This design was run with modified .lib files in place of the original ASAP7 PDK's. Gate delays, capacitances and power were changed (see the excerpt below), so these are not the results of the original ASAP7. The PDK's .lef, .gds and wire RC files are unchanged.

File: config.mk
export PLATFORM = asap7
export DESIGN_NAME = lfm_sweep_analyzer
export DESIGN_NICKNAME = d
export VERILOG_FILES = /design/src/rtl/lfm_pkg.sv /design/src/rtl/lfm_diff_stage.sv /design/src/rtl/lfm_sweep_analyzer.sv
export SDC_FILE = /design/constraint.sdc
export NUM_CORES = 1
export LEC_CHECK = 0
export ABC_AREA = 1
export BC_NLDM_LIB_FILES = /design/modified/asap7sc7p5t_AO_RVT_FF_nldm_211120.lib /design/modified/asap7sc7p5t_INVBUF_RVT_FF_nldm_220122.lib /design/modified/asap7sc7p5t_OA_RVT_FF_nldm_211120.lib /design/modified/asap7sc7p5t_SIMPLE_RVT_FF_nldm_211120.lib /design/modified/asap7sc7p5t_SEQ_RVT_FF_nldm_220123.lib
export BUFFER_PORTS_ARGS = -buffer_cell BUFx2_ASAP7_75t_R
export CAP_MARGIN = 20
export CELL_PAD_IN_SITES_DETAIL_PLACEMENT = 0
export CELL_PAD_IN_SITES_GLOBAL_PLACEMENT = 1
export CORE_AREA = 1 1 24.1 19.7
export CORNER = BC
export CTS_CLUSTER_SIZE = 28
export DETAILED_ROUTE_END_ITERATION = 8
export DIE_AREA = 0 0 25.1 20.7
export GPL_TIMING_DRIVEN = 0
export PLACE_DENSITY_LB_ADDON = 0.1
export SLEW_MARGIN = 5
export SYNTH_ARGS = -nofsm -noshare
export SYNTH_HDL_FRONTEND = slang
export SYNTH_SLANG_ARGS = --single-unit
File: constraint.sdc
# times in ps, capacitances in fF
create_clock -name clk -period 520 [get_ports clk]
set_input_delay 78 -clock clk [delete_from_list [all_inputs] [get_ports clk]]
set_output_delay 78 -clock clk [all_outputs]
set_load 5 [all_outputs]
File: src/rtl/lfm_pkg.sv
// Shared types and defaults for the LFM receive-side sweep analyzer.
package lfm_pkg;

   localparam int LFM_PHASE_W = 32;

   typedef enum logic [2:0] {
      ST_EMPTY,
      ST_ONE,
      ST_TWO,
      ST_ACQ,
      ST_TRACK
   } lfm_state_e;

   typedef logic signed [LFM_PHASE_W-1:0] phase_t;
   typedef logic signed [LFM_PHASE_W-1:0] rate_t;

endpackage

File: src/rtl/lfm_diff_stage.sv
// First-difference unit: registered diff = x[n] - x[n-1], valid from the 2nd input.
// The look_* outputs expose the same difference combinationally so stages cascade without extra latency.
module lfm_diff_stage
   import lfm_pkg::*;
#(
   parameter int W = LFM_PHASE_W
) (
   input  logic         clk,
   input  logic         reset,
   input  logic         clear,
   input  logic         valid_i,
   input  logic [W-1:0] x_i,
   output logic         valid_o,
   output logic [W-1:0] diff_o,
   output logic         look_valid_o,
   output logic [W-1:0] look_diff_o
);

   logic [W-1:0] prev_q;
   logic         have_q;
   logic         valid_q;
   logic [W-1:0] diff_q;

   assign look_valid_o = valid_i && have_q;
   assign look_diff_o  = x_i - prev_q;

   always_ff @(posedge clk or negedge reset) begin
      if (!reset) begin
         prev_q  <= '0;
         have_q  <= 1'b0;
         valid_q <= 1'b0;
         diff_q  <= '0;
      end else if (clear) begin
         prev_q  <= '0;
         have_q  <= 1'b0;
         valid_q <= 1'b0;
         diff_q  <= '0;
      end else begin
         valid_q <= look_valid_o;
         if (valid_i) begin
            prev_q <= x_i;
            have_q <= 1'b1;
            if (have_q) diff_q <= look_diff_o;
         end
      end
   end

   assign valid_o = valid_q;
   assign diff_o  = diff_q;

endmodule

File: src/rtl/lfm_sweep_analyzer.sv
// LFM phase-stream monitor: recovers frequency and chirp rate, tracks direction and sweep length.
// Optional rate-constancy checker enabled by defining LFM_RX_RATE_CHECK_EN.
module lfm_sweep_analyzer
   import lfm_pkg::*;
#(
   parameter int PHASE_W  = LFM_PHASE_W,
   parameter int CNT_W    = 24,
   parameter int RATE_TOL = 4
) (
   input  logic               clk,
   input  logic               reset,
   input  logic               clear,
   input  logic               phase_valid,
   input  logic [PHASE_W-1:0] phase_data,
   output logic               freq_valid,
   output logic [PHASE_W-1:0] freq_data,
   output logic               rate_valid,
   output logic [PHASE_W-1:0] rate_data,
   output logic               dir_up,
   output logic               dir_known,
   output logic               foldback,
   output logic               sweep_len_valid,
   output logic [CNT_W-1:0]   sweep_len,
   output logic               rate_err
);

   localparam logic [CNT_W-1:0] CNT_MAX = '1;

   logic               accept;
   logic               freq_look_valid;
   logic [PHASE_W-1:0] freq_look;
   logic               rate_ok;
   logic [PHASE_W-1:0] rate_now;
   logic               rate_nz;
   logic               rate_neg;
   logic               reversal;

   lfm_state_e         state_q;
   logic               dir_up_q;
   logic               dir_known_q;
   logic [CNT_W-1:0]   cnt_q;
   logic               fold_q;
   logic [CNT_W-1:0]   len_q;

   // A sample coincident with clear is dropped.
   assign accept = phase_valid && !clear;

   lfm_diff_stage #(.W(PHASE_W)) u_freq (
      .clk          (clk),
      .reset        (reset),
      .clear        (clear),
      .valid_i      (accept),
      .x_i          (phase_data),
      .valid_o      (freq_valid),
      .diff_o       (freq_data),
      .look_valid_o (freq_look_valid),
      .look_diff_o  (freq_look)
   );

   lfm_diff_stage #(.W(PHASE_W)) u_rate (
      .clk          (clk),
      .reset        (reset),
      .clear        (clear),
      .valid_i      (freq_look_valid),
      .x_i          (freq_look),
      .valid_o      (rate_valid),
      .diff_o       (rate_data),
      .look_valid_o (rate_ok),
      .look_diff_o  (rate_now)
   );

   assign rate_nz  = rate_ok && (|rate_now);
   assign rate_neg = rate_now[PHASE_W-1];
   // Reversal: a nonzero rate whose sign disagrees with the tracked direction.
   assign reversal = accept && (state_q == ST_TRACK) && rate_nz && (rate_neg == dir_up_q);

   always_ff @(posedge clk or negedge reset) begin
      if (!reset) begin
         state_q     <= ST_EMPTY;
         dir_up_q    <= 1'b0;
         dir_known_q <= 1'b0;
         cnt_q       <= '0;
         fold_q      <= 1'b0;
         len_q       <= '0;
      end else if (clear) begin
         state_q     <= ST_EMPTY;
         dir_up_q    <= 1'b0;
         dir_known_q <= 1'b0;
         cnt_q       <= '0;
         fold_q      <= 1'b0;
         len_q       <= '0;
      end else begin
         fold_q <= 1'b0;
         if (accept) begin
            case (state_q)
               ST_EMPTY: state_q <= ST_ONE;
               ST_ONE:   state_q <= ST_TWO;
               ST_TWO:   state_q <= ST_ACQ;
               ST_ACQ: begin
                  if (rate_nz) begin
                     state_q     <= ST_TRACK;
                     dir_up_q    <= !rate_neg;
                     dir_known_q <= 1'b1;
                     cnt_q       <= CNT_W'(1);
                  end
               end
               ST_TRACK: begin
                  if (reversal) begin
                     fold_q   <= 1'b1;
                     len_q    <= cnt_q;
                     dir_up_q <= !dir_up_q;
                     cnt_q    <= CNT_W'(1);
                  end else if (cnt_q != CNT_MAX) begin
                     cnt_q <= cnt_q + CNT_W'(1);
                  end
               end
               default: state_q <= ST_EMPTY;
            endcase
         end
      end
   end

   assign dir_up          = dir_up_q;
   assign dir_known       = dir_known_q;
   assign foldback        = fold_q;
   assign sweep_len_valid = fold_q;
   assign sweep_len       = len_q;

`ifdef LFM_RX_RATE_CHECK_EN
   logic [PHASE_W-1:0] rate_prev_q;
   logic               post_fold_q;
   logic               rate_err_q;
   logic [PHASE_W:0]   rate_delta;
   logic [PHASE_W:0]   rate_delta_abs;

   // One extra bit keeps the signed difference of two full-range rates exact.
   assign rate_delta     = {rate_now[PHASE_W-1], rate_now} - {rate_prev_q[PHASE_W-1], rate_prev_q};
   assign rate_delta_abs = rate_delta[PHASE_W] ? (~rate_delta + 1'b1) : rate_delta;

   always_ff @(posedge clk or negedge reset) begin
      if (!reset) begin
         rate_prev_q <= '0;
         post_fold_q <= 1'b0;
         rate_err_q  <= 1'b0;
      end else if (clear) begin
         rate_prev_q <= '0;
         post_fold_q <= 1'b0;
         rate_err_q  <= 1'b0;
      end else if (accept) begin
         if (rate_ok) rate_prev_q <= rate_now;
         post_fold_q <= reversal;
         if ((state_q == ST_TRACK) && !reversal && !post_fold_q &&
             (rate_delta_abs > (PHASE_W+1)'(RATE_TOL)))
            rate_err_q <= 1'b1;
      end
   end

   assign rate_err = rate_err_q;
`else
   assign rate_err = 1'b0;
`endif

endmodule

File: asap7_excerpts/config.mk
# Some lines of asap7/config.mk
# A value set with ?= is a default, which the design's own settings replace.
export DONT_USE_CELLS          = *x1p*_ASAP7* *xp*_ASAP7*
export DONT_USE_CELLS          += SDF* ICG*
export MIN_ROUTING_LAYER       ?= M2
export MIN_CLK_ROUTING_LAYER   ?= M4
export MAX_ROUTING_LAYER       ?= M7
File: asap7_excerpts/tech.lef
# Some lines of asap7/lef/asap7_tech_1x_201209.lef
LAYER M1
  TYPE ROUTING ;
  DIRECTION VERTICAL ;
  PITCH 0.036 ;
  WIDTH 0.018 ;
END M1
LAYER M2
  TYPE ROUTING ;
  DIRECTION HORIZONTAL ;
  WIDTH 0.018 ;
  PITCH 0.045 0.036 ;
END M2
LAYER M3
  TYPE ROUTING ;
  DIRECTION VERTICAL ;
  PITCH 0.036 ;
  WIDTH 0.018 ;
END M3
LAYER M4
  TYPE ROUTING ;
  DIRECTION HORIZONTAL ;
  PITCH 0.048 ;
  WIDTH 0.024 ;
END M4
LAYER M5
  TYPE ROUTING ;
  DIRECTION VERTICAL ;
  PITCH 0.048 ;
  WIDTH 0.024 ;
END M5
LAYER M6
  TYPE ROUTING ;
  DIRECTION HORIZONTAL ;
  PITCH 0.064 ;
  WIDTH 0.032 ;
END M6
LAYER M7
  TYPE ROUTING ;
  DIRECTION VERTICAL ;
  PITCH 0.064 ;
  WIDTH 0.032 ;
  TYPE ROUTING ;
  DIRECTION VERTICAL ;
END M7
# Some lines of asap7/lef/asap7sc7p5t_28_R_1x_220121a.lef
SITE asap7sc7p5t
  CLASS CORE ;
  SIZE 0.054 BY 0.270 ;
END asap7sc7p5t
File: asap7_excerpts/setRC.tcl
# Some lines of asap7/setRC.tcl
# kohm/um and fF/um, for estimates until the routed wires are extracted.
set_layer_rc -layer M2 -resistance 4.62311E-02 -capacitance 1.84542E-01
set_layer_rc -layer M3 -resistance 3.63251E-02 -capacitance 1.53955E-01
set_layer_rc -layer M4 -resistance 2.03083E-02 -capacitance 1.89434E-01
set_layer_rc -layer M5 -resistance 1.93005E-02 -capacitance 1.71593E-01
set_layer_rc -layer M6 -resistance 1.18619E-02 -capacitance 1.76146E-01
set_layer_rc -layer M7 -resistance 1.25311E-02 -capacitance 1.47030E-01
set_wire_rc -signal -resistance 3.23151E-02 -capacitance 1.73323E-01
set_wire_rc -clock -resistance 5.13971E-02 -capacitance 1.44549E-01
File: asap7_excerpts/modified/cells.lib
/* modified .lib: these are not the original PDK's values */
/* Excerpt of the modified library that the flow read. It holds, for a selection of cell families,
   the type with the most instances after synthesis of the first run. It also covers part of the
   worst setup path after synthesis of the first run. Some of that path's arcs have their delay
   table, with only the index points near the path's slews and loads. Where several tables fit an
   arc's edges, the slowest sets its delay; tables that set no delay on this path are left out. The
   other tables are samples, cut to their first index points. Units and nominal conditions, the same
   in each file, are given once. Other cells, attributes and tables are omitted. */
/* /design/modified/asap7sc7p5t_AO_RVT_FF_nldm_211120.lib (modified) */
library (asap7sc7p5t_AO_RVT_FF_nldm_211120) {
  delay_model : table_lookup;
  capacitive_load_unit (1,ff);
  leakage_power_unit : "1pW";
  time_unit : "1ps";
  voltage_unit : "1V";
  input_threshold_pct_fall : 50;
  input_threshold_pct_rise : 50;
  nom_voltage : 0.77;
  output_threshold_pct_fall : 50;
  output_threshold_pct_rise : 50;
  slew_lower_threshold_pct_fall : 10;
  slew_lower_threshold_pct_rise : 10;
  slew_upper_threshold_pct_fall : 90;
  slew_upper_threshold_pct_rise : 90;
  lu_table_template (delay_template_7x7_x1) {
    variable_1 : input_net_transition;
    variable_2 : total_output_net_capacitance;
  }
  cell (AOI21x1_ASAP7_75t_R) {
    area : 0.11664;
    leakage_power () {
      value : 192.286;
    }
    pin (Y) {
      direction : output;
      function : "(!A1 * !B) + (!A2 * !B)";
      timing () {
        related_pin : "A2";
        timing_sense : negative_unate;
        timing_type : combinational;
        cell_rise (delay_template_7x7_x1) {
          index_1 ("5, 10, 20, 40");
          index_2 ("0.72, 1.44, 2.88, 5.76, 11.52");
          values ( \
            "5.45468, 6.79532, 9.46015, 14.7243, 25.2272", \
            "6.31833, 7.67722, 10.3398, 15.6015, 26.1505", \
            "7.62084, 9.19087, 12.0693, 17.383, 27.9167", \
            "9.49457, 11.3966, 14.746, 20.6809, 31.3877" \
          );
        }
      }
    }
    pin (A1) {
      direction : input;
      capacitance : 1.21499;
      rise_capacitance : 1.19881;
      fall_capacitance : 1.21499;
    }
    pin (A2) {
      direction : input;
      capacitance : 1.06797;
      rise_capacitance : 1.06706;
      fall_capacitance : 1.06797;
    }
    pin (B) {
      direction : input;
      capacitance : 1.21679;
      rise_capacitance : 1.21679;
      fall_capacitance : 1.21435;
    }
  }
}
/* /design/modified/asap7sc7p5t_INVBUF_RVT_FF_nldm_220122.lib (modified) */
library (asap7sc7p5t_INVBUF_RVT_FF_nldm_211120) {
  lu_table_template (delay_template_7x7_x1) {
    variable_1 : input_net_transition;
    variable_2 : total_output_net_capacitance;
  }
  cell (BUFx12f_ASAP7_75t_R) {
    area : 0.26244;
    pin (Y) {
      direction : output;
      function : "A";
      timing () {
        related_pin : "A";
        timing_sense : positive_unate;
        timing_type : combinational;
        cell_fall (delay_template_7x7_x1) {
          index_1 ("20, 40");
          index_2 ("5.76, 11.52, 23.04");
          values ( \
            "22.936, 25.3319, 29.3495", \
            "28.865, 31.3838, 35.5344" \
          );
        }
      }
    }
    pin (A) {
      direction : input;
      capacitance : 1.87326;
      rise_capacitance : 1.87326;
      fall_capacitance : 1.86978;
    }
  }
  cell (BUFx2_ASAP7_75t_R) {
    area : 0.0729;
    leakage_power () {
      value : 102.635;
    }
    pin (Y) {
      direction : output;
      function : "A";
    }
    pin (A) {
      direction : input;
      capacitance : 0.41547;
      rise_capacitance : 0.41547;
      fall_capacitance : 0.415228;
    }
  }
  cell (INVx1_ASAP7_75t_R) {
    area : 0.04374;
    leakage_power () {
      value : 44.0319;
    }
    pin (Y) {
      direction : output;
      function : "!A";
      timing () {
        related_pin : "A";
        timing_sense : negative_unate;
        timing_type : combinational;
        cell_fall (delay_template_7x7_x1) {
          index_1 ("10, 20, 40");
          index_2 ("0.72, 1.44, 2.88");
          values ( \
            "6.14685, 8.25418, 11.8245", \
            "7.73906, 10.5666, 14.9333", \
            "9.72506, 13.5374, 19.4421" \
          );
        }
      }
    }
    pin (A) {
      direction : input;
      capacitance : 0.670042;
      rise_capacitance : 0.670004;
      fall_capacitance : 0.670042;
    }
  }
}
/* /design/modified/asap7sc7p5t_OA_RVT_FF_nldm_211120.lib (modified) */
library (asap7sc7p5t_OA_RVT_FF_nldm_211120) {
  lu_table_template (delay_template_7x7_x1) {
    variable_1 : input_net_transition;
    variable_2 : total_output_net_capacitance;
  }
  power_lut_template (power_template_7x7_x1) {
    variable_1 : input_transition_time;
    variable_2 : total_output_net_capacitance;
  }
  cell (OAI21x1_ASAP7_75t_R) {
    area : 0.11664;
    leakage_power () {
      value : 106.227;
    }
    pin (Y) {
      direction : output;
      function : "(!A1 * !A2) + (!B)";
      timing () {
        related_pin : "B";
        timing_sense : negative_unate;
        timing_type : combinational;
        when : "(!A1 * A2)";
        cell_fall (delay_template_7x7_x1) {
          index_1 ("10, 20, 40");
          index_2 ("5.76, 11.52, 23.04");
          values ( \
            "12.8964, 21.0693, 37.3429", \
            "15.0429, 23.1829, 39.4686", \
            "19.0416, 27.568, 43.8102" \
          );
        }
      }
      internal_power () {
        related_pin : "B";
        when : "(!A1 * A2)";
        rise_power (power_template_7x7_x1) {
          index_1 ("5, 10");
          index_2 ("0.72, 1.44");
          values ( \
            "0.63663, 0.64894", \
            "0.621882, 0.62931" \
          );
        }
      }
    }
    pin (A1) {
      direction : input;
      capacitance : 0.805486;
      rise_capacitance : 0.805486;
      fall_capacitance : 0.796198;
    }
    pin (A2) {
      direction : input;
      capacitance : 0.701298;
      rise_capacitance : 0.700446;
      fall_capacitance : 0.701298;
    }
    pin (B) {
      direction : input;
      capacitance : 0.896278;
      rise_capacitance : 0.895876;
      fall_capacitance : 0.896278;
    }
  }
}
/* /design/modified/asap7sc7p5t_SIMPLE_RVT_FF_nldm_211120.lib (modified) */
library (asap7sc7p5t_SIMPLE_RVT_FF_nldm_250407) {
  lu_table_template (delay_template_7x7) {
    variable_1 : input_net_transition;
    variable_2 : total_output_net_capacitance;
  }
  power_lut_template (power_template_7x7) {
    variable_1 : input_transition_time;
    variable_2 : total_output_net_capacitance;
  }
  cell (AND2x2_ASAP7_75t_R) {
    area : 0.08748;
    cell_leakage_power : 156.276;
    leakage_power () {
      value : 156.276;
    }
    pin (Y) {
      direction : output;
      function : "(A * B)";
    }
    pin (A) {
      direction : input;
      capacitance : 0.480698;
      rise_capacitance : 0.480698;
      fall_capacitance : 0.471101;
    }
    pin (B) {
      direction : input;
      capacitance : 0.490459;
      rise_capacitance : 0.489718;
      fall_capacitance : 0.490459;
    }
  }
  cell (AND3x1_ASAP7_75t_R) {
    area : 0.08748;
    pin (Y) {
      direction : output;
      function : "(A * B * C)";
      timing () {
        related_pin : "C";
        timing_sense : positive_unate;
        timing_type : combinational;
        cell_fall (delay_template_7x7) {
          index_1 ("20, 40, 80");
          index_2 ("1.44, 2.88, 5.76");
          values ( \
            "13.4684, 16.1456, 21.2248", \
            "16.5481, 19.27, 24.4016", \
            "20.7832, 23.5672, 28.7078" \
          );
        }
      }
    }
    pin (A) {
      direction : input;
      capacitance : 0.555324;
      rise_capacitance : 0.554559;
      fall_capacitance : 0.555324;
    }
    pin (B) {
      direction : input;
      capacitance : 0.52058;
      rise_capacitance : 0.52058;
      fall_capacitance : 0.511085;
    }
    pin (C) {
      direction : input;
      capacitance : 0.548604;
      rise_capacitance : 0.548604;
      fall_capacitance : 0.538456;
    }
  }
  cell (FAx1_ASAP7_75t_R) {
    area : 0.20412;
    cell_leakage_power : 221.054;
    leakage_power () {
      value : 221.054;
    }
    pin (CON) {
      direction : output;
      function : "(!A * !B) + (!A * !CI) + (!B * !CI)";
      timing () {
        related_pin : "B";
        timing_sense : negative_unate;
        timing_type : combinational;
        when : "(!A * CI)";
        cell_rise (delay_template_7x7) {
          index_1 ("40, 80, 160");
          index_2 ("1.44, 2.88, 5.76");
          values ( \
            "34.914, 44.3894, 62.3016", \
            "45.1459, 57.3394, 77.6089", \
            "59.4846, 75.1249, 101.502" \
          );
        }
      }
    }
    pin (SN) {
      direction : output;
      function : "(A * B * !CI) + (A * !B * CI) + (!A * B * CI) + (!A * !B * !CI)";
    }
    pin (A) {
      direction : input;
      capacitance : 1.75722;
      rise_capacitance : 1.75722;
      fall_capacitance : 1.7556;
    }
    pin (B) {
      direction : input;
      capacitance : 1.9281;
      rise_capacitance : 1.92529;
      fall_capacitance : 1.9281;
    }
    pin (CI) {
      direction : input;
      capacitance : 1.42011;
      rise_capacitance : 1.41817;
      fall_capacitance : 1.42011;
    }
  }
  cell (NAND2x1_ASAP7_75t_R) {
    area : 0.08748;
    cell_leakage_power : 109.534;
    leakage_power () {
      value : 109.534;
    }
    pin (Y) {
      direction : output;
      function : "(!A) + (!B)";
      timing () {
        related_pin : "B";
        timing_sense : negative_unate;
        timing_type : combinational;
        cell_rise (delay_template_7x7) {
          index_1 ("10, 20");
          index_2 ("0.72, 1.44");
          values ( \
            "10.145, 12.8913", \
            "13.0601, 16.692" \
          );
        }
      }
    }
    pin (A) {
      direction : input;
      capacitance : 0.927923;
      rise_capacitance : 0.927923;
      fall_capacitance : 0.898967;
    }
    pin (B) {
      direction : input;
      capacitance : 0.929273;
      rise_capacitance : 0.927888;
      fall_capacitance : 0.929273;
    }
  }
  cell (NOR2x1_ASAP7_75t_R) {
    area : 0.08748;
    cell_leakage_power : 58.2586;
    leakage_power () {
      value : 58.2586;
    }
    pin (Y) {
      direction : output;
      function : "(!A * !B)";
      internal_power () {
        related_pin : "B";
        rise_power (power_template_7x7) {
          index_1 ("5, 10, 20");
          index_2 ("0.72, 1.44, 2.88");
          values ( \
            "1.13642, 1.16268, 1.1838", \
            "1.10722, 1.129, 1.1577", \
            "1.10206, 1.11311, 1.13141" \
          );
        }
      }
    }
    pin (A) {
      direction : input;
      capacitance : 1.00228;
      rise_capacitance : 0.96853;
      fall_capacitance : 1.00228;
    }
    pin (B) {
      direction : input;
      capacitance : 1.01585;
      rise_capacitance : 1.01585;
      fall_capacitance : 1.01405;
    }
  }
  cell (NOR2x2_ASAP7_75t_R) {
    area : 0.1458;
    pin (Y) {
      direction : output;
      function : "(!A * !B)";
      timing () {
        related_pin : "B";
        timing_sense : negative_unate;
        timing_type : combinational;
        cell_fall (delay_template_7x7) {
          index_1 ("10, 20, 40");
          index_2 ("1.44, 2.88");
          values ( \
            "6.6305, 8.45179", \
            "8.22019, 10.6288", \
            "10.3471, 13.4781" \
          );
        }
      }
    }
    pin (A) {
      direction : input;
      capacitance : 1.93965;
      rise_capacitance : 1.87568;
      fall_capacitance : 1.93965;
    }
    pin (B) {
      direction : input;
      capacitance : 2.04845;
      rise_capacitance : 2.04845;
      fall_capacitance : 2.04457;
    }
  }
  cell (OR4x1_ASAP7_75t_R) {
    area : 0.10206;
    cell_leakage_power : 84.6797;
    leakage_power () {
      value : 84.6797;
    }
    pin (Y) {
      direction : output;
      function : "(A) + (B) + (C) + (D)";
      timing () {
        related_pin : "A";
        timing_sense : positive_unate;
        timing_type : combinational;
        cell_rise (delay_template_7x7) {
          index_1 ("5, 10");
          index_2 ("0.72, 1.44");
          values ( \
            "13.0898, 15.7925", \
            "14.9601, 17.6661" \
          );
        }
      }
    }
    pin (A) {
      direction : input;
      capacitance : 0.433574;
      rise_capacitance : 0.433574;
      fall_capacitance : 0.432551;
    }
    pin (B) {
      direction : input;
      capacitance : 0.405006;
      rise_capacitance : 0.397415;
      fall_capacitance : 0.405006;
    }
    pin (C) {
      direction : input;
      capacitance : 0.40414;
      rise_capacitance : 0.39578;
      fall_capacitance : 0.40414;
    }
    pin (D) {
      direction : input;
      capacitance : 0.416092;
      rise_capacitance : 0.407002;
      fall_capacitance : 0.416092;
    }
  }
  cell (TIEHIx1_ASAP7_75t_R) {
    area : 0.04374;
    cell_leakage_power : 1.3924;
    leakage_power () {
      value : 1.3924;
    }
    pin (H) {
      direction : output;
      function : "1";
    }
  }
  cell (XOR2x2_ASAP7_75t_R) {
    area : 0.16038;
    cell_leakage_power : 263.392;
    leakage_power () {
      value : 263.392;
    }
    pin (Y) {
      direction : output;
      function : "(A * !B) + (!A * B)";
      timing () {
        related_pin : "A";
        timing_sense : non_unate;
        timing_type : combinational;
        cell_rise (delay_template_7x7) {
          index_1 ("5, 10, 20");
          index_2 ("1.44, 2.88, 5.76");
          values ( \
            "31.2163, 34.7099, 40.6572", \
            "33.1992, 36.6984, 42.6445", \
            "36.6478, 40.1499, 46.0997" \
          );
        }
      }
    }
    pin (A) {
      direction : input;
      capacitance : 0.677162;
      rise_capacitance : 0.624729;
      fall_capacitance : 0.677162;
    }
    pin (B) {
      direction : input;
      capacitance : 0.735583;
      rise_capacitance : 0.735583;
      fall_capacitance : 0.731136;
    }
  }
}
/* /design/modified/asap7sc7p5t_SEQ_RVT_FF_nldm_220123.lib (modified) */
library (asap7sc7p5t_SEQ_RVT_FF_nldm_220123) {
  lu_table_template (delay_template_7x7) {
    variable_1 : input_net_transition;
    variable_2 : total_output_net_capacitance;
  }
  power_lut_template (passive_power_template_7x1) {
    variable_1 : input_transition_time;
  }
  cell (DFFASRHQNx1_ASAP7_75t_R) {
    area : 0.37908;
    leakage_power () {
      value : 360.368;
    }
    pin (QN) {
      direction : output;
      function : "IQN";
      timing () {
        related_pin : "CLK";
        timing_sense : non_unate;
        timing_type : rising_edge;
        cell_rise (delay_template_7x7) {
          index_1 ("5, 10");
          index_2 ("0.72, 1.44, 2.88");
          values ( \
            "28.4468, 31.1664, 35.6552", \
            "29.6134, 32.3408, 36.8317" \
          );
        }
      }
    }
    pin (CLK) {
      direction : input;
      capacitance : 0.447805;
      rise_capacitance : 0.447805;
      fall_capacitance : 0.447633;
      internal_power () {
        when : "(!D * !RESETN * !SETN * !QN)";
        rise_power (passive_power_template_7x1) {
          index_1 ("5, 10");
          values ( \
            "0.458265, 0.451634" \
          );
        }
      }
    }
    pin (D) {
      direction : input;
      capacitance : 0.554852;
      rise_capacitance : 0.554852;
      fall_capacitance : 0.552255;
    }
    pin (RESETN) {
      direction : input;
      capacitance : 0.714589;
      rise_capacitance : 0.714589;
      fall_capacitance : 0.71227;
    }
    pin (SETN) {
      direction : input;
      capacitance : 1.03637;
      rise_capacitance : 1.03428;
      fall_capacitance : 1.03637;
    }
    ff (IQN,IQNN) {
      clear : "!SETN";
      clocked_on : "CLK";
      next_state : "!D";
      preset : "!RESETN";
    }
  }
}
The following results are with the modified .lib, not the original.
After elaboration in Yosys (flattened, before gate mapping)
Index checks and enable logic that the tools add are counted.

Bits in registers: 186. RAM bits: 0. Latch bits: 0. Word-level logic and storage cells: 98. Bits in read-only memories: 0. Memories: 0.

Multiply operators: 0. Reduce and logical (&&, ||, !) cells: 28. Shift operators: 0. Muxes and demuxes: 43. Equality and inequality tests: 10. Divide/modulo/power cells: 0. $lt $le $gt $ge: 0. Add/sub/neg operators: 3. Bitwise logic cells: 0.

Operators with widths (number): $mux 32 (10); $mux 24 (9); $sub 32x32->32 (2); $pmux 24 s2 (1); $reduce_or 32->1 (1); $add 24x1->24 const B (1); $ne 24x24->1 const B (1); $mux 1 (18); $reduce_bool 2->1 (8); $pmux 3 s5 (1); $mux 3 (3); $reduce_and 3->1 (3); $reduce_and 4->1 (2); $logic_and 1x1->1 (7); $eq 3x2->1 const B (2); $ne 3x3->1 const B (2); $ne 4x3->1 const B (1); $reduce_and 2->1 (2); $eq 3x1->1 const B (1); $eq 3x3->1 const B (1); $logic_not 1->1 (3); $logic_not 3->1 (1); $reduce_bool 3->1 (1); $ne 2x2->1 const B (1); other kinds (2) (2).

Logic depth before layout (Yosys ltp)
Gate-level depths: netlist of the first run.

Depth in word-level cells: 11. Mapped depth: 28. Gate-level depth less buffers: 27.

Modules after synthesis
From an unflattened synthesis of the first run, not the netlist that was laid out.

Cells, all modules: 1856. Area total of the unflattened synthesis: 228.673 µm².

Modules (own cells, without submodules): lfm_diff_stage (seq. area each 25.019 µm², instances 2, cells an instance 740, area an instance 88.690 µm²); lfm_sweep_analyzer (seq. area each 20.470 µm², instances 1, cells an instance 376, area an instance 51.292 µm²).

Worst setup path before layout of the first run
OpenSTA, ideal clock, no wires.

Path kind: input -> register. From: input port phase_data[1]. To: register cnt_q[14]. Cell stages on the path: 23. Required time: 508.6 ps. Library setup time: 11.4 ps. Slack: 45.0 ps. Data arrival time: 463.6 ps. Buffers on the path: 1. Cell sequence: INVx1 FAx1 FAx1 FAx1 AND3x1 OAI21x1 OAI21x1 AOI21x1 INVx1 AND2x2 OAI21x1 OAI21x1 NAND2x1 AOI21x1 OAI22x1 NOR2x2 AND2x4 AOI21x1 OAI21x1 NOR2x2 OAI21x1 BUFx12f OAI21x1.

Longest elaborated chain between the ends: 10. Elaborated cells on any way between the ends: 14. Those cells by class: 2 x add/sub; 3 x eq/ne; 4 x mux; 5 x reduce/logical.

Ends and longest elaborated chain: from (decl) (line lfm_sweep_analyzer.sv:14) `input logic [PHASE_W-1:0] phase_data,`; $sub 32x32->32 * (2 in series) (line lfm_diff_stage.sv:25) `assign look_diff_o = x_i - prev_q;`; $reduce_or 32->1 (line lfm_sweep_analyzer.sv:72) `assign rate_nz = rate_ok && (|rate_now);`; $logic_and 1x1->1 (line lfm_sweep_analyzer.sv:72); $logic_and 1x1->1 (2 in series) (line lfm_sweep_analyzer.sv:75) `assign reversal = accept && (state_q == ST_TRACK) && rate_nz && (rate_neg == dir_up_q);`; $mux 24 (line lfm_sweep_analyzer.sv:108) `if (reversal) begin`; $pmux 24 s2 (line lfm_sweep_analyzer.sv:95) `case (state_q)`; $mux 24 (line lfm_sweep_analyzer.sv:94) `if (accept) begin`; $mux 24 (line lfm_sweep_analyzer.sv:85) `end else if (clear) begin`; to (signal assigned) (line lfm_sweep_analyzer.sv:114) `cnt_q <= cnt_q + CNT_W'(1);`; to (decl) (line lfm_sweep_analyzer.sv:41) `logic [CNT_W-1:0] cnt_q;`.

Every way passes the cells marked *; elsewhere a longest branch is shown, timed or not. The select of a mux whose other input is x is not followed. A chain may end at the register's enable or synchronous reset.

Final worst setup path of the first run
From: register u_freq.prev_q[1]. To: register cnt_q[4].

Longest elaborated chain between the ends: 10. Elaborated cells on any way between the ends: 14. Those cells by class: 2 x add/sub; 3 x eq/ne; 4 x mux; 5 x reduce/logical.

Ends and longest elaborated chain: from (decl) (line lfm_diff_stage.sv:19) `logic [W-1:0] prev_q;`; from (signal assigned) (line lfm_diff_stage.sv:41) `prev_q <= x_i;`; $sub 32x32->32 * (2 in series) (line lfm_diff_stage.sv:25); $reduce_or 32->1 (line lfm_sweep_analyzer.sv:72); $logic_and 1x1->1 (line lfm_sweep_analyzer.sv:72); $logic_and 1x1->1 (2 in series) (line lfm_sweep_analyzer.sv:75); $mux 24 (line lfm_sweep_analyzer.sv:108); $pmux 24 s2 (line lfm_sweep_analyzer.sv:95); $mux 24 (line lfm_sweep_analyzer.sv:94); $mux 24 (line lfm_sweep_analyzer.sv:85).

Marked as above.

The excerpt's cells in the synthesized netlist of the first run
Instances and area: INVx1 (number 365, area 15.965 µm²); OAI21x1 (number 275, area 32.076 µm²); NOR2x1 (number 238, area 20.820 µm²); AND2x2 (number 177, area 15.484 µm²); DFFASRHQNx1 (number 154, area 58.378 µm²); AOI21x1 (number 92, area 10.731 µm²); NAND2x1 (number 64, area 5.599 µm²); AND3x1 (number 30, area 2.624 µm²); BUFx2 (number 30, area 2.187 µm²); XOR2x2 (number 26, area 4.170 µm²); NOR2x2 (number 5, area 0.729 µm²); FAx1 (number 3, area 0.612 µm²); BUFx12f (number 2, area 0.525 µm²); OR4x1 (number 1, area 0.102 µm²); TIEHIx1 (number 1, area 0.044 µm²); other types (16) (number 263, area 32.091 µm²); total (number 1726, area 202.137 µm²).

Worst setup path after synthesis of the first run, arc by arc
OpenSTA, ideal clock, no wires.

Path kind: input -> register. Input arrival: 78.0 ps.

Arcs: INVx1 (arc A to Y, edge in and out fall to rise, input transition 0.0 ps, fanout 2, load 2.63 fF, arc delay 9.0 ps); FAx1 (arc A to SN, edge in and out rise to fall, input transition 17.2 ps, fanout 3, load 3.12 fF, arc delay 72.0 ps); FAx1 (arc B to CON, edge in and out fall to rise, input transition 59.9 ps, fanout 2, load 2.09 fF, arc delay 44.9 ps); FAx1 (arc CI to CON, edge in and out rise to fall, input transition 58.4 ps, fanout 2, load 1.75 fF, arc delay 33.6 ps); AND3x1 (arc C to Y, edge in and out fall to fall, input transition 44.2 ps, fanout 3, load 2.51 fF, arc delay 19.0 ps); OAI21x1 (arc A1 to Y, edge in and out fall to rise, input transition 11.4 ps, fanout 4, load 3.08 fF, arc delay 11.1 ps); OAI21x1 (arc A1 to Y, edge in and out rise to fall, input transition 17.0 ps, fanout 3, load 2.42 fF, arc delay 8.1 ps); AOI21x1 (arc A2 to Y, edge in and out fall to rise, input transition 11.4 ps, fanout 3, load 2.17 fF, arc delay 9.3 ps); INVx1 (arc A to Y, edge in and out rise to fall, input transition 13.8 ps, fanout 3, load 2.37 fF, arc delay 11.6 ps); AND2x2 (arc B to Y, edge in and out fall to fall, input transition 15.2 ps, fanout 2, load 1.50 fF, arc delay 13.0 ps); OAI21x1 (arc A2 to Y, edge in and out fall to rise, input transition 5.8 ps, fanout 3, load 2.32 fF, arc delay 8.5 ps); OAI21x1 (arc A2 to Y, edge in and out rise to fall, input transition 14.4 ps, fanout 4, load 3.82 fF, arc delay 10.1 ps); NAND2x1 (arc B to Y, edge in and out fall to rise, input transition 16.1 ps, fanout 1, load 1.07 fF, arc delay 13.5 ps); AOI21x1 (arc A2 to Y, edge in and out rise to fall, input transition 15.3 ps, fanout 2, load 1.73 fF, arc delay 7.2 ps); OAI22x1 (arc B1 to Y, edge in and out fall to rise, input transition 10.1 ps, fanout 1, load 2.05 fF, arc delay 9.7 ps); NOR2x2 (arc B to Y, edge in and out rise to fall, input transition 16.6 ps, fanout 2, load 1.87 fF, arc delay 8.3 ps); AND2x4 (arc A to Y, edge in and out fall to fall, input transition 9.6 ps, fanout 1, load 1.07 fF, arc delay 10.8 ps); AOI21x1 (arc A2 to Y, edge in and out fall to rise, input transition 3.7 ps, fanout 6, load 6.10 fF, arc delay 15.1 ps); OAI21x1 (arc A2 to Y, edge in and out rise to fall, input transition 32.7 ps, fanout 4, load 5.04 fF, arc delay 14.2 ps); NOR2x2 (arc B to Y, edge in and out fall to rise, input transition 21.0 ps, fanout 3, load 2.86 fF, arc delay 11.2 ps); OAI21x1 (arc B to Y, edge in and out rise to fall, input transition 14.2 ps, fanout 5, load 6.13 fF, arc delay 14.3 ps); BUFx12f (arc A to Y, edge in and out fall to fall, input transition 23.1 ps, fanout 10, load 7.96 fF, arc delay 24.8 ps); OAI21x1 (arc A1 to Y, edge in and out fall to rise, input transition 11.0 ps, fanout 1, load 0.55 fF, arc delay 6.3 ps).

Data arrival time: 463.6 ps. Required time: 508.6 ps. Slack: 45.0 ps.

The following results are with the modified .lib, not the original.
==> results of run 1 <==
[worst max-delay path by stage]
stage,cells after the start,from,to,slack [ps]
floorplan,23,phase_data[1],cnt_q[14],45
global placement,24,phase_data[1],cnt_q[4],-23
detailed placement,24,phase_data[1],cnt_q[4],-26
CTS,23,u_freq.prev_q[1],cnt_q[6],29
global route,23,u_freq.prev_q[1],cnt_q[6],5
finish,23,u_freq.prev_q[1],cnt_q[4],24
[cell type report]
cell class / count / share of cell area
clock inverters: 11 / 0.00488
repair buffers: 126 / 0.0423
plain buffers: 44 / 0.0166
clock buffers: 21 / 0.0270
well taps: 136 / 0.0173
flip-flops and latches: 154 / 0.254
multi-input cells: 1156 / 0.538
inverters: 370 / 0.0707
tie cells: 155 / 0.0295
[cells in the final DEF (no fill, tap or decap), drive strengths merged, types with 3 or more instances in the layout]
cell type / Yosys / final
AND2: 182 / 182
AND3: 30 / 30
AO21: 51 / 51
AO22: 32 / 32
AO32: 57 / 57
AOI21: 92 / 92
AOI211: 25 / 25
AOI22: 7 / 7
BUF: 44 / 191
DFFASRHQN: 154 / 154
FA: 3 / 3
INV: 370 / 380
NAND2: 68 / 68
NOR2: 243 / 243
NOR3: 5 / 5
OA21: 17 / 17
OAI21: 275 / 275
OAI22: 40 / 40
TIEHI: 1 / 154
XOR2: 27 / 27
[logic make-up after synthesis]
| logic type | after synthesis | share of synthesized area |
|---|---|---|
| AO/OA/AOI/OAI | 596 | 0.352 |
| other | 2 | 0.000433 |
| buffers and inverters | 414 | 0.0993 |
| XOR/XNOR | 27 | 0.0215 |
| adder cells (fa/ha/maj) | 3 | 0.00303 |
| flip-flops | 154 | 0.289 |
| AND/OR/NAND/NOR | 530 | 0.235 |
[critical path, stage by stage (launching register included)]
cell	delay (ps)
DFFASRHQNx1	34
INVx1	17
FAx1	81
FAx1	54
FAx1	38
AND3x1	20
OAI21x1	12
OAI21x1	9
AOI21x1	10
INVx1	14
AND2x2	15
OAI21x1	9
OAI21x1	11
NAND2x1	15
AOI21x1	8
OAI22x1	10
NOR2x2	10
AND2x4	11
AOI21x1	16
OAI21x1	16
NOR2x2	12
OAI21x1	16
BUFx12f	27
OAI21x1	8
[registers in the layout, summed over array words and instances (netlist names), 3 cells and up]
name / cells
u_freq.prev_q: 32
u_rate.diff_o: 32
u_rate.prev_q: 28
cnt_q: 24
sweep_len: 24
u_freq.diff_o: 4
state_q: 3
[metal layers]
metal | up-vias | routed length [µm] | part of all wire | track usage
M2 | 8808 | 2040 | 0.43 | 0.286
M6 | 0 | 0 | 0 | 0
M7 | - | 0 | 0 | 0
M5 | 0 | 99 | 0.021 | 0.0197
M3 | 779 | 2180 | 0.46 | 0.210
M1 | 6057 | - | - | -
M4 | 106 | 444 | 0.093 | 0.0325
[cell usage after synthesis]
library cell  number  share of area
BUFx2             30          0.011
OR2x2              1        0.00043
NAND2x2            4         0.0029
AOI211x1          25          0.022
AO21x1            51          0.022
DFFASRHQNx1      154           0.29
XOR2x1             1        0.00087
OR4x1              1        0.00050
AND3x1            30          0.013
AND2x4             5         0.0036
BUFx12f            2         0.0026
OAI22x1           40          0.029
OA21x2            17         0.0086
FAx1               3         0.0030
AOI22x1            7         0.0050
BUFx3             11         0.0048
NOR2x1           238           0.10
NOR3x1             5         0.0040
NOR2x2             5         0.0036
XOR2x2            26          0.021
INVx1            365          0.079
AO32x1            57          0.033
AOI21x1           92          0.053
TIELOx1            1        0.00022
AO22x1            32          0.021
NAND2x1           64          0.028
AND2x2           177          0.077
INVx2              5         0.0014
BUFx6f             1        0.00072
OAI21x1          275           0.16
TIEHIx1            1        0.00022
[report_power, final]
group	internal (mW)	total [mW]	switching (mW)	leakage (nW)
registers	0.396	0.411	0.0148	29.7
logic	0.387	0.800	0.413	144
clock network	0.657	0.851	0.194	8.25
total	1.44	2.06	0.621	182
==> flow_summary.ini, run 1 <==
[outcome]
status = completed

[hold_path]
hold_class = in -> reg
hold_end = u_freq.prev_q[28]
hold_start = phase_data[28]
whs_path_depth = 2

[timing]
finalSetupViolCount = 0
period_needed_ps = 496
worstMarginPinSlew_ps = 159
tns_ps = 0
fmax_mhz = 2020
slew_headroom = 0.503
period_share = 0.954
grt_setup_unrepaired = false
final.setup_skew_ps = 6.96
finalMaxSlewViolations = 0
holdWs_ps = 16.7
hold_viol = 0
worst_slack_ps = 24.0

[cts]
htreeDepth = 4
clk_pin_slew_worst_paths_ps = 14
post_cts_resized = 0
clk_path_buf_depth = 2
clock-root-buffer = BUFx8
clk_latency_ps = 78
cts_sinks = 154
cts_buffers = 17
postCtsSetupBuffers = 0
cts_tree = built
cts_hold_buf = 0

[cells_and_area]
drive_gt1_frac = 0.217
n_fill_cell = 2467
area_growth_pct = 13.7
stdcell_count = 2173
final_area_um2 = 230
diodes = 0
nets = 2063
finish.utilization = 0.543
seqCellArea_um2 = 58.4
multiInputGateArea_um2 = 124

[die]
start_util = 0.477
num_io_pins = 131
fp-row-count = 68
die_h_um = 20.7
die_area_um2 = 520
core-area_um2 = 423
fp.dieW_um = 25.1

[global_routing]
grt_pass1_vias = 14000
grt_pass1_wl_um = 7400
grt_overflow_total = 0
grt_max_degree = 58
grt_util_all_layers = 0.112

[pwr]
p_total_mw = 2.06
irDropWorstVdd_v = 0.00377
power.density_mw_per_mm2 = 8970
leakagePower_nw = 182

[worst_setup_path]
arrival_ps = 560
r2r_end = cnt_q[4]
worstPathRequired_ps = 584
r2r_slack_ps = 24
cp-start-kind = flop
rr_startpoint = u_freq.prev_q[1]
cp-end-kind = flop
cp_max_fo = 10
r2r_cells = 23
path_class = reg -> reg

[flow_run]
drv_cap = 0

[placement]
dp_hpwl_um = 3950
place_area_um2 = 223
dp_slack_ps = -26.2
gp_congestion = 0.581
port-buffer-count = 124
post-place-cells = 2141

[logic_synthesis]
ys_warn_count = 1
synth_cells = 1726
yosysSeqAreaShare = 0.289
syn_avg_cell_area_um2 = 0.117
netlist_area_um2 = 202
synth.distinct_cells = 31
synth_seq_cells = 154

[route]
viasPerCell = 7.25
route.detailed.drc = 0
num_vias = 15800
drt_pass1_iterations = 4
ant_nets = 0
drt_iter0_drc = 270
wl_per_cell_um = 2.19
drt-total-wl_um = 4760
Note: power is estimated with default switching activity, not from simulation.
==> run 2: changes to the inputs <==
--- a/config.mk
+++ b/config.mk
@@ -18,6 +18,7 @@
 export DIE_AREA = 0 0 25.1 20.7
 export GPL_TIMING_DRIVEN = 0
 export PLACE_DENSITY_LB_ADDON = 0.1
+export RECOVER_POWER = 25
 export SLEW_MARGIN = 5
 export SYNTH_ARGS = -nofsm -noshare
 export SYNTH_HDL_FRONTEND = slang
The following results are with the modified .lib, not the original.
==> flow_summary.ini, run 2 (synthesized netlist as in run 1, its figures left out) <==
[timing]
period_needed_ps = 494
final.setup_skew_ps = 8.20
slew_headroom = 0.0999
period_share = 0.951
hold_viol = 0
worstMarginPinSlew_ps = 288
finalSetupViolCount = 0
fmax_mhz = 2020
finalMaxSlewViolations = 0
worst_slack_ps = 25.6
grt_setup_unrepaired = false

[pwr]
internal-power_mw = 1.44
clkPwrFrac = 0.413
p_seq_frac = 0.199
irDropWorstVdd_v = 0.00378
leakagePower_nw = 181
netSwitchingPower_uw = 621
p_total_mw = 2.06
power.density_mw_per_mm2 = 8980
sw_frac_of_total = 0.301
p_comb_frac = 0.387

[global_routing]
grt.busiest_layer = M2
grt_pass1_vias = 14000
grt_max_degree = 58
grt_util_all_layers = 0.112
use_m4 = 0.0325
m3_usage = 0.210
grt_pass1_wl_um = 7400
grt_overflow_total = 0
m2_usage = 0.286

[flow_run]
drv_cap = 0

[die]
core-area_um2 = 423
die_h_um = 20.7
start_util = 0.477
fp-row-count = 68
fp.dieW_um = 25.1
num_io_pins = 131
die_area_um2 = 520

[route]
drt_iter0_drc = 271
drt-total-wl_um = 4770
wl_per_cell_um = 2.20
route.detailed.drc = 0
num_vias = 15800
drt_pass1_iterations = 4
viasPerCell = 7.28
ant_nets = 0

[cts]
cts_buffers = 17
htreeDepth = 4
post_cts_resized = 0
cts_hold_buf = 0
cts_sinks = 154
clock-root-buffer = BUFx8
clk_pin_slew_worst_paths_ps = 14
clk_latency_ps = 79
cts_tree = built
postCtsSetupBuffers = 0
clk_path_buf_depth = 2

[cells_and_area]
drive_gt1_frac = 0.217
nets = 2063
layout_common_cells = INVx1 (365), OAI21x1 (275), NOR2x1 (238), AND2x2 (177), BUFx2 (155)
n_fill_cell = 2468
stdcell_count = 2173
area_growth_pct = 13.6
final_area_um2 = 230
diodes = 0
finish.utilization = 0.542
mostFrequentLayoutCell = INVx1

[worst_setup_path]
cp_max_fo = 10
arrival_ps = 559
worstPathRequired_ps = 585
cp-start-kind = flop
path_class = reg -> reg
cp-end-kind = flop

[placement]
post-place-cells = 2141
place_area_um2 = 223
port-buffer-count = 124
gp_congestion = 0.581
dp_hpwl_um = 3950
dp_slack_ps = -26.2

[hold_path]
hold_class = in -> reg

[outcome]
status = completed
run 2: per-stage QoR:
stage / setup TNS (ps) / hold WS, ps
floorplan: 0 / 25.6
global placement: -804 / 26.2
detailed placement: -934 / 26.5
CTS: 0 / 13.1
global route: 0 / 10.9
finish: 0 / 14.9
run 2: critical path: stages (launching register included):
cell and delay, ps:
DFFASRHQNx1 34, INVx1 17, FAx1 80, FAx1 54, FAx1 38, AND3x1 21, OAI21x1 12, OAI21x1 9
AOI21x1 10, INVx1 14, AND2x2 15, OAI21x1 9, OAI21x1 11, NAND2x1 15, AOI21x1 8, OAI22x1 10
NOR2x2 10, AND2x4 11, AOI21x1 16, OAI21x1 16, NOR2x2 12, OAI21x1 16, BUFx12f 27, OAI21x1 8
run 2: layout make-up:
class / instances / area, µm² / area share
multi-input cells: 1156 / 124 / 0.538
flip-flops and latches: 154 / 58.4 / 0.254
inverters: 370 / 16.3 / 0.0708
repair buffers: 126 / 9.43 / 0.0411
tie cells: 155 / 6.78 / 0.0295
clock buffers: 21 / 6.20 / 0.0270
well taps: 136 / 3.97 / 0.0173
plain buffers: 44 / 3.82 / 0.0166
clock inverters: 11 / 1.12 / 0.00489
run 2: final timing paths:
path,end,cells past startpoint,startpoint,slack [ps]
min in group asynchronous,sweep_len[5],1,reset,45
max in group asynchronous,u_rate.prev_q[6],3,reset,216
hold / removal,u_freq.prev_q[28],2,phase_data[28],15
setup reg to reg,cnt_q[4],23,u_freq.prev_q[1],26
hold reg to reg,sweep_len[21],1,cnt_q[21],21
setup / recovery,cnt_q[4],23,u_freq.prev_q[1],26
run 2: layer usage:
| metal | routed length [µm] | part of all wire | vias up |
|---|---|---|---|
| M2 | 2040 | 0.43 | 8859 |
| M1 | - | - | 6057 |
| M6 | 0 | 0 | 0 |
| M5 | 99 | 0.021 | 0 |
| M4 | 451 | 0.094 | 111 |
| M7 | 0 | 0 | - |
| M3 | 2190 | 0.46 | 790 |
run 2: power groups by stage:
stage               registers (mW)  clock network, mW  logic [mW]
finish                       0.411              0.852       0.798
global route                 0.412              0.876       0.834
CTS                          0.411              0.857       0.801
detailed placement           0.420                  0       0.799
global placement             0.421                  0       0.791
floorplan                    0.418                  0       0.687
